===== src/rtl/ctrl_pkg.sv =====
`default_nettype none
// ============================================================================
// ctrl_pkg : shared opcodes, FSM states and default widths for the controller
// Rev 1.0
// ============================================================================
package ctrl_pkg;

    localparam int OPC_W_DEF       = 3;
    localparam int RA_W_DEF        = 3;
    localparam int DA_W_DEF        = 4;
    localparam int INSTR_W_DEF     = OPC_W_DEF + 3 * RA_W_DEF;
    localparam int MEM_TIMEOUT_DEF = 15;

    typedef enum logic [2:0] {
        OP_LOAD  = 3'b000,
        OP_STORE = 3'b001,
        OP_SUB   = 3'b010,
        OP_ADDI  = 3'b101,
        OP_JEQ   = 3'b111
    } opcode_t;

    typedef enum logic [1:0] {
        IDLE   = 2'd0,
        DECODE = 2'd1,
        EXEC   = 2'd2,
        MEM    = 2'd3
    } state_t;

endpackage
`default_nettype wire


===== src/rtl/multicycle_controller_if.sv =====
`default_nettype none
// ============================================================================
// multicycle_controller_if : instruction, handshake and datapath-control bundle
// Rev 1.0
// ============================================================================
interface multicycle_controller_if #(
    parameter int RA_W    = ctrl_pkg::RA_W_DEF,
    parameter int DA_W    = ctrl_pkg::DA_W_DEF,
    parameter int INSTR_W = ctrl_pkg::INSTR_W_DEF
);
    logic [INSTR_W-1:0] instr;
    logic               instr_valid;
    logic               step;
    logic               run;
    logic               is_external;
    logic               eq;
    logic               mem_ready;

    logic               pc_ld;
    logic               pc_sel;
    logic               reg_wr_sel;
    logic               m_we;
    logic               m_re;
    logic               alu_src_sel;
    logic               alu_op;
    logic               rf_we;
    logic [RA_W-1:0]    ra1;
    logic [RA_W-1:0]    ra2;
    logic [RA_W-1:0]    wa;
    logic [DA_W-1:0]    da;
    logic [RA_W-1:0]    constant;
    logic               busy;
    logic               illegal;
    logic               mem_fault;

    modport master (
        input  instr, instr_valid, step, run, is_external, eq, mem_ready,
        output pc_ld, pc_sel, reg_wr_sel, m_we, m_re, alu_src_sel, alu_op, rf_we,
               ra1, ra2, wa, da, constant, busy, illegal, mem_fault
    );

    modport slave (
        output instr, instr_valid, step, run, is_external, eq, mem_ready,
        input  pc_ld, pc_sel, reg_wr_sel, m_we, m_re, alu_src_sel, alu_op, rf_we,
               ra1, ra2, wa, da, constant, busy, illegal, mem_fault
    );
endinterface
`default_nettype wire


===== src/rtl/rise_edge_detect.sv =====
`default_nettype none
// ============================================================================
// rise_edge_detect : one-cycle pulse on the rising edge of a level input
// Rev 1.0
// ============================================================================
module rise_edge_detect (
    input  wire  clk,
    input  wire  reset_n,
    input  wire  i_level,
    output logic o_pulse
);
    logic level_q;
    logic level_d;

    always_comb level_d = i_level;

    always_ff @(posedge clk or negedge reset_n) begin
        if (!reset_n) begin
            level_q <= 1'b0;
        end else begin
            level_q <= level_d;
        end
    end

    assign o_pulse = i_level & ~level_q;
endmodule
`default_nettype wire


===== src/rtl/multicycle_controller.sv =====
`default_nettype none
// ============================================================================
// multicycle_controller : IDLE/DECODE/EXEC/MEM sequencer for the PC/RF/ALU/memory datapath
// Rev 1.0
// ============================================================================
module multicycle_controller
    import ctrl_pkg::*;
#(
    parameter int OPC_W       = OPC_W_DEF,
    parameter int RA_W        = RA_W_DEF,
    parameter int DA_W        = DA_W_DEF,
    parameter int INSTR_W     = INSTR_W_DEF,
    parameter int MEM_TIMEOUT = MEM_TIMEOUT_DEF
) (
    input  wire                     clk,
    input  wire                     reset_n,
    multicycle_controller_if.master bus
);
    localparam int CONST_W = RA_W;
    localparam int CNT_W   = $clog2(MEM_TIMEOUT + 1);

    if (INSTR_W != OPC_W + 3 * RA_W) begin : g_bad_instr_w
        $error("INSTR_W must equal OPC_W + 3*RA_W");
    end
    if (DA_W + RA_W > 3 * RA_W) begin : g_bad_da_w
        $error("DA_W + RA_W must not exceed 3*RA_W");
    end
    if (OPC_W != OPC_W_DEF) begin : g_bad_opc_w
        $error("OPC_W must match the opcode encoding width");
    end

    state_t              state_q,       state_d;
    logic [INSTR_W-1:0]  ir_q,          ir_d;
    logic [RA_W-1:0]     ra1_q,         ra1_d;
    logic [RA_W-1:0]     ra2_q,         ra2_d;
    logic [RA_W-1:0]     wa_q,          wa_d;
    logic [DA_W-1:0]     da_q,          da_d;
    logic [CONST_W-1:0]  constant_q,    constant_d;
    logic                alu_src_sel_q, alu_src_sel_d;
    logic                alu_op_q,      alu_op_d;
    logic                reg_wr_sel_q,  reg_wr_sel_d;
    logic                illegal_q,     illegal_d;
    logic                mem_fault_q,   mem_fault_d;
    logic [CNT_W-1:0]    cnt_q,         cnt_d;

    logic                step_pulse;
    logic                go;
    logic [OPC_W-1:0]    opc;
    logic [RA_W-1:0]     f_lo, f_mid, f_top, f_lw;
    logic [DA_W-1:0]     f_da;
    logic                pc_ld, pc_sel, rf_we, m_re, m_we;

    rise_edge_detect u_step_edge (
        .clk     (clk),
        .reset_n (reset_n),
        .i_level (bus.step),
        .o_pulse (step_pulse)
    );

    assign go    = bus.instr_valid & (bus.run | step_pulse);
    assign opc   = ir_q[INSTR_W-1 -: OPC_W];
    assign f_lo  = ir_q[RA_W-1:0];
    assign f_mid = ir_q[2*RA_W-1:RA_W];
    assign f_top = ir_q[3*RA_W-1:2*RA_W];
    assign f_lw  = ir_q[DA_W+RA_W-1:DA_W];
    assign f_da  = ir_q[DA_W-1:0];

    always_comb begin
        state_d       = state_q;
        ir_d          = ir_q;
        ra1_d         = ra1_q;
        ra2_d         = ra2_q;
        wa_d          = wa_q;
        da_d          = da_q;
        constant_d    = constant_q;
        alu_src_sel_d = alu_src_sel_q;
        alu_op_d      = alu_op_q;
        reg_wr_sel_d  = reg_wr_sel_q;
        illegal_d     = illegal_q;
        mem_fault_d   = mem_fault_q;
        cnt_d         = cnt_q;
        pc_ld         = 1'b0;
        pc_sel        = 1'b0;
        rf_we         = 1'b0;
        m_re          = 1'b0;
        m_we          = 1'b0;

        case (state_q)
            IDLE: begin
                if (go) begin
                    ir_d    = bus.instr;
                    state_d = DECODE;
                end
            end
            DECODE: begin
                // Fields not used by the opcode are forced to zero.
                ra1_d         = '0;
                ra2_d         = '0;
                wa_d          = '0;
                da_d          = '0;
                constant_d    = '0;
                alu_src_sel_d = 1'b0;
                alu_op_d      = 1'b0;
                reg_wr_sel_d  = 1'b0;
                case (opc)
                    OP_LOAD: begin
                        wa_d = f_lw;
                        da_d = f_da;
                    end
                    OP_STORE: begin
                        ra2_d = f_lw;
                        da_d  = f_da;
                    end
                    OP_SUB: begin
                        ra1_d         = f_lo;
                        ra2_d         = f_mid;
                        wa_d          = f_top;
                        alu_src_sel_d = 1'b1;
                        reg_wr_sel_d  = 1'b1;
                    end
                    OP_ADDI: begin
                        ra1_d        = f_mid;
                        constant_d   = f_lo;
                        wa_d         = f_top;
                        alu_op_d     = 1'b1;
                        reg_wr_sel_d = 1'b1;
                    end
                    OP_JEQ: begin
                        ra1_d         = f_lo;
                        ra2_d         = f_mid;
                        constant_d    = f_top;
                        alu_src_sel_d = 1'b1;
                    end
                    default: illegal_d = 1'b1;
                endcase
                state_d = EXEC;
            end
            EXEC: begin
                case (opc)
                    OP_LOAD: begin
                        m_re    = 1'b1;
                        state_d = MEM;
                    end
                    OP_STORE: begin
                        m_we    = 1'b1;
                        state_d = MEM;
                    end
                    OP_SUB, OP_ADDI: begin
                        rf_we   = 1'b1;
                        pc_ld   = ~bus.is_external;
                        state_d = IDLE;
                    end
                    OP_JEQ: begin
                        pc_sel  = bus.eq;
                        pc_ld   = ~bus.is_external;
                        state_d = IDLE;
                    end
                    default: begin
                        pc_ld   = ~bus.is_external;
                        state_d = IDLE;
                    end
                endcase
            end
            MEM: begin
                m_re = (opc == OP_LOAD);
                m_we = (opc == OP_STORE);
                if (bus.mem_ready) begin
                    rf_we   = (opc == OP_LOAD);
                    pc_ld   = ~bus.is_external;
                    cnt_d   = '0;
                    state_d = IDLE;
                end else if (cnt_q == CNT_W'(MEM_TIMEOUT - 1)) begin
                    // Last permitted wait cycle: give up without committing or advancing the PC.
                    mem_fault_d = 1'b1;
                    cnt_d       = '0;
                    state_d     = IDLE;
                end else begin
                    cnt_d = cnt_q + 1'b1;
                end
            end
            default: state_d = IDLE;
        endcase
    end

    always_ff @(posedge clk or negedge reset_n) begin
        if (!reset_n) begin
            state_q       <= IDLE;
            ir_q          <= '0;
            ra1_q         <= '0;
            ra2_q         <= '0;
            wa_q          <= '0;
            da_q          <= '0;
            constant_q    <= '0;
            alu_src_sel_q <= 1'b0;
            alu_op_q      <= 1'b0;
            reg_wr_sel_q  <= 1'b0;
            illegal_q     <= 1'b0;
            mem_fault_q   <= 1'b0;
            cnt_q         <= '0;
        end else begin
            state_q       <= state_d;
            ir_q          <= ir_d;
            ra1_q         <= ra1_d;
            ra2_q         <= ra2_d;
            wa_q          <= wa_d;
            da_q          <= da_d;
            constant_q    <= constant_d;
            alu_src_sel_q <= alu_src_sel_d;
            alu_op_q      <= alu_op_d;
            reg_wr_sel_q  <= reg_wr_sel_d;
            illegal_q     <= illegal_d;
            mem_fault_q   <= mem_fault_d;
            cnt_q         <= cnt_d;
        end
    end

    assign bus.pc_ld       = pc_ld;
    assign bus.pc_sel      = pc_sel;
    assign bus.rf_we       = rf_we;
    assign bus.m_re        = m_re;
    assign bus.m_we        = m_we;
    assign bus.ra1         = ra1_q;
    assign bus.ra2         = ra2_q;
    assign bus.wa          = wa_q;
    assign bus.da          = da_q;
    assign bus.constant    = constant_q;
    assign bus.alu_src_sel = alu_src_sel_q;
    assign bus.alu_op      = alu_op_q;
    assign bus.reg_wr_sel  = reg_wr_sel_q;
    assign bus.illegal     = illegal_q;
    assign bus.mem_fault   = mem_fault_q;
    assign bus.busy        = (state_q != IDLE);
endmodule
`default_nettype wire


===== src/flat_wrapper.sv =====
// flat-port wrapper written by rule: the top's interface ports become plain ports
module multicycle_controller_flat import ctrl_pkg::*;
#(
    parameter int OPC_W       = OPC_W_DEF,
    parameter int RA_W        = RA_W_DEF,
    parameter int DA_W        = DA_W_DEF,
    parameter int INSTR_W     = INSTR_W_DEF,
    parameter int MEM_TIMEOUT = MEM_TIMEOUT_DEF
)
  (clk, reset_n, bus_instr, bus_instr_valid, bus_step, bus_run, bus_is_external, bus_eq, bus_mem_ready, bus_pc_ld, bus_pc_sel, bus_reg_wr_sel, bus_m_we, bus_m_re, bus_alu_src_sel, bus_alu_op, bus_rf_we, bus_ra1, bus_ra2, bus_wa, bus_da, bus_constant, bus_busy, bus_illegal, bus_mem_fault);
  multicycle_controller_if #(.RA_W(RA_W), .DA_W(DA_W), .INSTR_W(INSTR_W)) bus_i ();
  input  wire clk;
  input  wire reset_n;
  input wire logic [$bits(bus_i.instr)-1:0] bus_instr;
  input wire logic [$bits(bus_i.instr_valid)-1:0] bus_instr_valid;
  input wire logic [$bits(bus_i.step)-1:0] bus_step;
  input wire logic [$bits(bus_i.run)-1:0] bus_run;
  input wire logic [$bits(bus_i.is_external)-1:0] bus_is_external;
  input wire logic [$bits(bus_i.eq)-1:0] bus_eq;
  input wire logic [$bits(bus_i.mem_ready)-1:0] bus_mem_ready;
  output wire logic [$bits(bus_i.pc_ld)-1:0] bus_pc_ld;
  output wire logic [$bits(bus_i.pc_sel)-1:0] bus_pc_sel;
  output wire logic [$bits(bus_i.reg_wr_sel)-1:0] bus_reg_wr_sel;
  output wire logic [$bits(bus_i.m_we)-1:0] bus_m_we;
  output wire logic [$bits(bus_i.m_re)-1:0] bus_m_re;
  output wire logic [$bits(bus_i.alu_src_sel)-1:0] bus_alu_src_sel;
  output wire logic [$bits(bus_i.alu_op)-1:0] bus_alu_op;
  output wire logic [$bits(bus_i.rf_we)-1:0] bus_rf_we;
  output wire logic [$bits(bus_i.ra1)-1:0] bus_ra1;
  output wire logic [$bits(bus_i.ra2)-1:0] bus_ra2;
  output wire logic [$bits(bus_i.wa)-1:0] bus_wa;
  output wire logic [$bits(bus_i.da)-1:0] bus_da;
  output wire logic [$bits(bus_i.constant)-1:0] bus_constant;
  output wire logic [$bits(bus_i.busy)-1:0] bus_busy;
  output wire logic [$bits(bus_i.illegal)-1:0] bus_illegal;
  output wire logic [$bits(bus_i.mem_fault)-1:0] bus_mem_fault;
  assign bus_i.instr = bus_instr;
  assign bus_i.instr_valid = bus_instr_valid;
  assign bus_i.step = bus_step;
  assign bus_i.run = bus_run;
  assign bus_i.is_external = bus_is_external;
  assign bus_i.eq = bus_eq;
  assign bus_i.mem_ready = bus_mem_ready;
  assign bus_pc_ld = bus_i.pc_ld;
  assign bus_pc_sel = bus_i.pc_sel;
  assign bus_reg_wr_sel = bus_i.reg_wr_sel;
  assign bus_m_we = bus_i.m_we;
  assign bus_m_re = bus_i.m_re;
  assign bus_alu_src_sel = bus_i.alu_src_sel;
  assign bus_alu_op = bus_i.alu_op;
  assign bus_rf_we = bus_i.rf_we;
  assign bus_ra1 = bus_i.ra1;
  assign bus_ra2 = bus_i.ra2;
  assign bus_wa = bus_i.wa;
  assign bus_da = bus_i.da;
  assign bus_constant = bus_i.constant;
  assign bus_busy = bus_i.busy;
  assign bus_illegal = bus_i.illegal;
  assign bus_mem_fault = bus_i.mem_fault;
  multicycle_controller #(.OPC_W(OPC_W), .RA_W(RA_W), .DA_W(DA_W), .INSTR_W(INSTR_W), .MEM_TIMEOUT(MEM_TIMEOUT)) u_core (.clk(clk), .reset_n(reset_n), .bus(bus_i));
endmodule

===== config.mk =====
export PLATFORM = ihp-sg13g2
export DESIGN_NAME = multicycle_controller_flat
export DESIGN_NICKNAME = d
export VERILOG_FILES = /design/src/rtl/ctrl_pkg.sv /design/src/rtl/multicycle_controller_if.sv /design/src/rtl/rise_edge_detect.sv /design/src/rtl/multicycle_controller.sv /design/src/flat_wrapper.sv
export SDC_FILE = /design/constraint.sdc
export NUM_CORES = 1
export LEC_CHECK = 0
export ABC_AREA = 1
export BUFFER_PORTS_ARGS = -buffer_cell sg13g2_buf_1
export CORE_MARGIN = 24
export CORE_UTILIZATION = 48
export DETAILED_ROUTE_END_ITERATION = 10
export GPL_ROUTABILITY_DRIVEN = 0
export PLACE_DENSITY = 0.72
export SLEW_MARGIN = 10
export SYNTH_ARGS = -nofsm -noshare
export SYNTH_HDL_FRONTEND = slang
export SYNTH_SLANG_ARGS = --single-unit

===== constraint.sdc =====
create_clock -name clk -period 1 [get_ports clk]
set_input_delay 0.25 -clock clk [delete_from_list [all_inputs] [get_ports clk]]
set_output_delay 0.25 -clock clk [all_outputs]
set_load 0.02 [all_outputs]

==> reports/metrics.yaml, run 1 <==
route:
  metal2_length_um: 3761
  avgViaCountPerCell: 5.423
  wl_metal4_um: 263
  drcViolationCount: 0
  first_pass_iters: 4
  vias: 1757
  drtIter0Drc: 84
  wl_metal3_um: 3224
  wirelength_um: 7249
  routedWlPerCell_um: 22.37
  drtAntennaViolNets: 0
pwr:
  peakVddDrop_uv: 14890
  p_leak_nw: 192.4
  total_power_w: 0.006024
  powerDensity_nw_per_um2: 1325
worst_hold_path:
  hp-class: "in -> reg"
  hp-start: "bus_step"
timing:
  period_share_pct: 113.2
  slew_violations: 0
  slew_headroom_pct: 87.71
  report.final.setup_viol: 7
  worst_slack_ps: -131.9
  fin_crit_ps: 1132
  hold_viol: 0
  drv_fanout: 0
  rsz0062_at_grt: "true"
  worst_clock_skew_ps: 5.042
  fmax_mhz: 883.5
  worst_pin_slew_ps: 308.1
clocking:
  htree_levels: 3
  clock_sinks: 40
  cts_made_buffers: 9
  clock_latency_ps: 230
  cts_tree: "built"
  clk_pin_slew_ps: 40
  clk_path_buf_depth: 2
  cts_root_buffer: "buf_4"
run_status:
  outcome: "finished, violations left"
  failed_checks: "negative setup slack"
floorplan:
  dieWidth_um: 134.3
  nWellTaps: 0
  design.core.area_um2: 7145
  io_pins: 47
  start_util_pct: 50.05
  die_h_um: 134.3
  num_rows: 22
  die-area_um2: 18040
setup_path:
  r2r-start: "u_core.state_q[1]"
  r2r_slack_ps: -130
  cp_max_fo: 4
  startpoint_type: "flip-flop"
  reg2reg_to: "u_core.state_q[0]"
  cp-endpoint: "u_core.state_q[0]"
  cp-startpoint: "u_core.state_q[1]"
  reg2regPathDepth: 11
  cp-end-kind: "flip-flop"
  path_class: "reg -> reg"
  worstPathRequired_ps: 1100
  critical_path_arrival_ps: 1230
final_layout:
  diodes: 0
  multi_input_area_um2: 1462
  drive_gt1_share_pct: 25.00
  fin_cells: 324
  nNetsFinal: 346
  fill_cells: 356
  areaGrowthSynthToFinish_pct: 27.14
  mostFrequentLayoutCell: "buf_1"
  seqCellArea_um2: 1969
  final_cell_mix: "79 x buf_1, 48 x nand2_1, 35 x dfrbpq_1"
yosys:
  syn_inst: 221
  ys_types: 26
  syn_area_per_cell_um2: 16.18
  synthesis.nets: 241
  synth-seq-area-share_pct: 54.80
  yosys_warnings: 1
  ys_ff_latch: 40
  synth.cell_area_um2: 3576
place:
  numPortBuffers: 46
  place_hpwl_um: 5418
  dp.cells: 288
grt:
  antenna_found_initial: 0
  grt-ovfl-total: 0
  grtUsageTotal_pct: 5.723
  grt_pass1_vias: 1855
  grt_pass1_wl_um: 11230
  grt_max_degree: 9
run:
  cap_violations: 0
-- stage by stage --
step | cell area, µm² | util [%] | setup WS (ps) | hold slack [ps] | TNS (ps)
2_1_floorplan | 3576 | - | 66.10 | 266.8 | 0
3_3_place_gp | 4101 | 57.39 | 84.29 | 272.7 | 0
3_5_place_dp | 4101 | 57.39 | 58.98 | 276.5 | 0
4_1_cts | 4394 | 61.50 | -85.30 | 103.4 | -460.9
5_1_grt | 4547 | 63.64 | -226.5 | 92.15 | -1634
6_report | 4547 | 63.64 | -131.9 | 114.5 | -721.9
-- area by class of cell --
type	instances	share of cell area [%]
clock buffers	9	2.873
flip-flops and latches	40	43.30
inverters	17	2.713
repair buffers	100	18.95
multi-input cells	158	32.16
-- worst min-delay path by stage --
| stage | to | slack (ps) | cells after the start |
|---|---|---|---|
| final | u_core.u_step_edge.level_q | 110 | 1 |
| after global routing | u_core.u_step_edge.level_q | 90 | 1 |
| after CTS | u_core.u_step_edge.level_q | 100 | 1 |
| after detailed placement | u_core.bus.mem_fault | 280 | 1 |
| after global placement | u_core.bus.mem_fault | 270 | 1 |
| after floorplan | u_core.ir_q[6] | 270 | 2 |
-- sequential cells by signal, summed over array words and instances (netlist names), 2 cells and up --
register	count
u_core.bus.constant	3
u_core.bus.da	4
u_core.bus.ra1	3
u_core.bus.ra2	3
u_core.bus.wa	3
u_core.cnt_q	4
u_core.ir_q	12
u_core.state_q	2
-- cell families after synthesis --
logic type / Yosys count / share of synthesized area, %
simple gates: 139 / 33.69
flops: 40 / 54.80
compound gates: 16 / 4.461
buf+inv: 23 / 5.733
xor+xnor: 2 / 0.8118
mux: 1 / 0.5074
-- synth_stat cells --
library cell,number,share of area (%)
nand2_1,52,11
dfrbpq_1,40,55
nand3_1,31,7.9
nand2_2,23,7.0
inv_1,12,1.8
nor2_1,10,2.0
nor2b_1,9,2.3
o21ai_1,8,2.0
nor3_1,5,1.3
a22oi_1,4,1.2
inv_2,4,0.81
nand2b_1,3,0.76
nor2_2,3,0.91
a21o_1,2,0.71
a21oi_1,2,0.51
buf_4,2,0.81
buf_8,2,1.3
and3_1,1,0.36
buf_1,1,0.20
buf_2,1,0.25
inv_8,1,0.51
mux2_1,1,0.51
nand4_1,1,0.30
nor2b_2,1,0.36
xnor2_1,1,0.41
xor2_1,1,0.41
-- power by group --
group	internal (W)	switching, W
sequential	0.00299	0.000312
combinational	0.000892	0.00117
clock	0.000329	0.000328
-- per-layer routing --
layer | GRT usage (%) | up-vias | share of wire [%]
Metal1 | - | 957 | -
Metal5 | 0 | - | 0
Metal2 | 14.34 | 769 | 52
Metal4 | 0.3112 | 0 | 3.6
Metal3 | 8.905 | 31 | 44
-- worst max-delay path: stages, from the launching register on --
cell and delay (ps):
dfrbpq_2 220, inv_8 30, nor2_2 100, buf_1 110, buf_1 80, buf_1 80
buf_1 60, buf_1 60, buf_1 70, buf_1 80, nand2_2 60, nand3_1 50
-- timing repair --
action / in CTS / in global routing
pin swaps: 4 / 10
hold buffers: 0 / 0
gates cloned: 0 / 0
resized for setup: 19 / 16
setup buffers: 14 / 18
setup endpoints to repair: 5 / 12
Power figures use the tool's default switching activity.
==> inputs of run 2 (changes only) <==
--- a/config.mk
+++ b/config.mk
@@ -7,11 +7,14 @@
 export LEC_CHECK = 0
 export ABC_AREA = 1
 export BUFFER_PORTS_ARGS = -buffer_cell sg13g2_buf_1
+export CELL_PAD_IN_SITES_DETAIL_PLACEMENT = 0
+export CELL_PAD_IN_SITES_GLOBAL_PLACEMENT = 1
 export CORE_MARGIN = 24
-export CORE_UTILIZATION = 48
+export CORE_UTILIZATION = 43
 export DETAILED_ROUTE_END_ITERATION = 10
 export GPL_ROUTABILITY_DRIVEN = 0
-export PLACE_DENSITY = 0.72
+export HOLD_SLACK_MARGIN = 0.02
+export PLACE_DENSITY = 0.81
 export SLEW_MARGIN = 10
 export SYNTH_ARGS = -nofsm -noshare
 export SYNTH_HDL_FRONTEND = slang
==> reports/metrics.yaml, run 2 (synthesis gave the netlist of run 1 again) <==
run_status:
  outcome: "finished, violations left"
  failed_checks: "negative setup slack"
final_layout:
  nNetsFinal: 334
  final_util_pct: 55.76
  diodes: 0
  areaGrowthSynthToFinish_pct: 22.98
  fill_cells: 451
  largest-register: "u_core.ir_q"
  drive_gt1_share_pct: 25.00
  fin_area_um2: 4398
  seqCellArea_um2: 1969
  mostFrequentLayoutCell: "buf_1"
  final_cell_mix: "70 x buf_1, 46 x nand2_1, 35 x dfrbpq_1"
  largest_reg_flops: 12
  multi_input_area_um2: 1466
floorplan:
  die-area_um2: 19380
  die_h_um: 139.2
  nWellTaps: 0
  num_rows: 23
  io_pins: 47
  start_util_pct: 45.34
  design.core.area_um2: 7887
  dieWidth_um: 139.2
pwr:
  powerDensity_nw_per_um2: 1327
  peakVddDrop_uv: 12860
  p_leak_nw: 238.4
timing:
  fmax_mhz: 886.1
  period_share_pct: 112.9
  worst_pin_slew_ps: 269.7
  slew_violations: 0
  slew_headroom_pct: 89.24
  rsz0062_at_grt: "true"
  fin_crit_ps: 1129
  fin_tns_setup_ps: -334.0
  hold_viol: 0
  report.final.setup_viol: 6
  worst_clock_skew_ps: 2.912
  hold_slack_ps: 117.0
  drv_fanout: 0
  worst_slack_ps: -128.6
route:
  routedWlPerCell_um: 22.86
  drcViolationCount: 0
  wl_metal4_um: 140
  drtAntennaViolNets: 0
  first_pass_iters: 4
  vias: 1674
  wl_metal3_um: 3186
  metal2_length_um: 3790
  wirelength_um: 7131
  avgViaCountPerCell: 5.365
  drtIter0Drc: 98
worst_hold_path:
  hp-class: "in -> reg"
grt:
  grt_pass1_wl_um: 10870
  grt-ovfl-total: 0
  grtUsageTotal_pct: 5.149
  grt_pass1_vias: 1777
  antenna_found_initial: 0
  grt_max_degree: 9
run:
  cap_violations: 0
clocking:
  clk_path_buf_depth: 2
  clock_latency_ps: 220
  cts_made_buffers: 9
  clock_sinks: 40
  htree_levels: 3
  cts_root_buffer: "buf_4"
  cts_tree: "built"
  clk_pin_slew_ps: 40
setup_path:
  startpoint_type: "flip-flop"
  critical_path_arrival_ps: 880
  path_class: "reg -> out"
  cp_max_fo: 5
  worstPathRequired_ps: 750
  cp-end-kind: "output port"
place:
  pre_cts_slack_ps: 36.51
  place_hpwl_um: 5657
  place_area_um2: 4079
  numPortBuffers: 46
[run 2: layer usage]
metal	track usage [%]	share of wire (%)
Metal5	0	0.20
Metal4	0.1187	2.0
Metal3	8.469	45
Metal2	12.46	53
[run 2: layout make-up]
type | instances | area share, %
Timing Repair Buffer | 88 | 16.25
Sequential cell | 40 | 44.76
Inverter | 17 | 2.682
Clock buffer | 9 | 2.970
Multi-Input combinational cell | 158 | 33.33
[run 2: critical path, stage by stage, from the launching register on]
cell and delay, ps:
dfrbpq_2 210, nor2_2 90, inv_4 50, nor2_2 70, nand3_1 90, nand2_1 40, buf_2 100
[run 2: path summary, 6_finish.rpt]
check	cells after the start	start	slack, ps	end
setup reg to reg	7	u_core.state_q[1]	50	u_core.ir_q[11]
hold / removal	1	bus_step	120	u_core.u_step_edge.level_q
min in group asynchronous	1	reset_n	220	u_core.u_step_edge.level_q
max in group asynchronous	3	reset_n	460	u_core.bus.da[2]
hold reg to reg	1	u_core.bus.mem_fault	290	u_core.bus.mem_fault
setup / recovery	6	u_core.ir_q[11]	-130	bus_rf_we
[run 2: where the power goes]
part           switching [W]  internal, W
combinational        0.00112     0.000771
sequential          0.000297      0.00299
clock               0.000332     0.000329
[run 2: stage by stage]
step	power, W	cells
after global placement	0.004954	289
final	0.005836	312
after floorplan	0.004363	221
after global routing	0.006190	312
after CTS	0.005753	306
after detailed placement	0.004986	289
[run 2: repair_timing]
action                                 4_1_cts  5_1_grt
setup endpoints to repair                    5       12
pin swaps                                    3        8
endpoints found under the hold margin        0        0
setup buffers                                8       11
hold buffers                                 0        0
resized for setup                           15       16
gates cloned                                 0        0
==> inputs of run 3 (changes only) <==
--- a/config.mk
+++ b/config.mk
@@ -10,11 +10,11 @@
 export CELL_PAD_IN_SITES_DETAIL_PLACEMENT = 0
 export CELL_PAD_IN_SITES_GLOBAL_PLACEMENT = 1
 export CORE_MARGIN = 24
-export CORE_UTILIZATION = 43
+export CORE_UTILIZATION = 30
 export DETAILED_ROUTE_END_ITERATION = 10
 export GPL_ROUTABILITY_DRIVEN = 0
 export HOLD_SLACK_MARGIN = 0.02
-export PLACE_DENSITY = 0.81
+export PLACE_DENSITY = 0.59
 export SLEW_MARGIN = 10
 export SYNTH_ARGS = -nofsm -noshare
 export SYNTH_HDL_FRONTEND = slang
==> reports/metrics.yaml, run 3 (synthesis gave the netlist of run 1 again) <==
floorplan:
  die_h_um: 157.2
  die-area_um2: 24710
  num_rows: 28
  io_pins: 47
  nWellTaps: 0
  dieWidth_um: 157.2
  start_util_pct: 31.01
  design.core.area_um2: 11530
run_status:
  outcome: "finished, violations left"
  failed_checks: "negative setup slack"
clocking:
  clk_path_buf_depth: 2
  htree_levels: 3
  cts_tree: "built"
  cts_made_buffers: 9
  clock_sinks: 40
  clock_latency_ps: 230
  hold_buffers: 0
  cts_root_buffer: "buf_4"
  clk_pin_slew_ps: 40
setup_path:
  critical_path_arrival_ps: 850
  cp_slowest_cell: "dfrbpq_2"
  path_cells: "nor2_2 -> inv_2 -> buf_2 -> a22oi_1 -> nor2_1 -> buf_2"
  max_stage_delay_ps: 200
  r2r_slack_ps: 120
  startpoint_type: "flip-flop"
  path_common_cell: "buf_2"
  worstPathRequired_ps: 750
  cp_max_fo: 4
  cp-end-kind: "output port"
  path_class: "reg -> out"
  reg2regPathDepth: 7
  r2r-start: "u_core.ir_q[10]"
  reg2reg_to: "u_core.bus.constant[1]"
final_layout:
  drive_gt1_share_pct: 23.64
  fill_cells: 789
  final_cell_mix: "69 x buf_1, 50 x nand2_1, 35 x dfrbpq_1"
  mostFrequentLayoutCell: "buf_1"
  nNetsFinal: 335
  diodes: 0
  largest_reg_flops: 12
  fin_area_um2: 4384
  largest-register: "u_core.ir_q"
  final_util_pct: 38.01
  areaGrowthSynthToFinish_pct: 22.58
timing:
  report.final.setup_viol: 5
  worst_pin_slew_ps: 266.8
  worst_clock_skew_ps: 1.652
  hold_slack_ps: 114.0
  slew_headroom_pct: 89.36
  worst_slack_ps: -104.0
  rsz0062_at_grt: "true"
  fmax_mhz: 905.8
  slew_violations: 0
  fin_crit_ps: 1104
  hold_viol: 0
  fin_tns_setup_ps: -405.3
  drv_fanout: 0
  period_share_pct: 110.4
pwr:
  powerDensity_nw_per_um2: 1319
  p_leak_nw: 457.0
  peakVddDrop_uv: 30160
  total_power_w: 0.005782
place:
  numPortBuffers: 46
  place_area_um2: 4124
  place_hpwl_um: 6071
route:
  drcViolationCount: 0
  avgViaCountPerCell: 5.335
  vias: 1670
  first_pass_iters: 4
  routedWlPerCell_um: 23.48
  wirelength_um: 7349
  drtIter0Drc: 66
  drtAntennaViolNets: 0
worst_hold_path:
  worst_hold_path.endpoint: "u_core.u_step_edge.level_q"
  hold_depth: 1
  hp-start: "bus_step"
  hp-class: "in -> reg"
grt:
  grtUsageTotal_pct: 4.379
  grtUsagemetal3_pct: 7.077
  busiest_layer: "Metal2"
  grt_max_degree: 9
  grt_pass1_vias: 1902
  metal4_usage_pct: 0.3173
  metal2_usage_pct: 10.54
  grt_pass1_wl_um: 11800
  grt-ovfl-total: 0
  antenna_found_initial: 0
run:
  cap_violations: 0
run 3: cell count changes in the layout (fill, tap and decap cells not counted), moves of 2 or more:
cell / before / now
nand2_1: 46 / 50
nand2_2: 29 / 25
buf_2: 15 / 17
nor2_1: 5 / 7
nor2_2: 8 / 6
run 3: final cells by class:
cell class                 instances  area, µm²  area share (%)
inverter                          17      114.3           2.608
timing repair buffer              89      725.8           16.56
multi-input combinational        158       1444           32.95
clock buffer                       9      130.6           2.980
sequential                        40       1969           44.91
run 3: worst max-delay path by stage:
stage                      startpoint        end  slack [ps]  cells after the start
floorplan             u_core.ir_q[10]  bus_rf_we          70                      5
detailed placement  u_core.state_q[1]  bus_pc_ld          30                      5
finish                u_core.ir_q[10]  bus_pc_ld        -100                      6
CTS                   u_core.ir_q[11]  bus_pc_ld        -110                      6
global placement    u_core.state_q[1]  bus_pc_ld          40                      5
global route          u_core.ir_q[10]  bus_pc_ld        -180                      6
run 3: through the flow:
stage | setup slack (ps) | cells
6_report | -104.0 | 313
5_1_grt | -182.2 | 313
4_1_cts | -115.0 | 310
3_5_place_dp | 28.51 | 296
3_3_place_gp | 40.13 | 296
2_1_floorplan | 66.10 | 221
run 3: critical path, delay by kind of cell, from the launching register on:
kind                   cells  cell delay, ps
AO/OA/AOI/OAI              1              70
AND/OR/NAND/NOR            2             130
buffers and inverters      3             240
flip-flops                 1             200
run 3: routing by layer:
metal / vias to the layer above / wire length (µm)
Metal1: 929 / -
Metal2: 729 / 3837
Metal3: 12 / 3328
Metal4: 0 / 184
Metal5: - / 0
run 3: where the power goes:
group          total [W]  internal [W]  switching (W)
combinational    0.00183      0.000749        0.00108
clock           0.000677      0.000329       0.000347
sequential       0.00328       0.00299       0.000286
run 3: what timing repair did:
item	CTS	global route
endpoints found under the hold margin	0	0
gates resized for setup	19	2
endpoints found under the setup margin	5	9
pin swaps	2	3
setup buffers	5	3
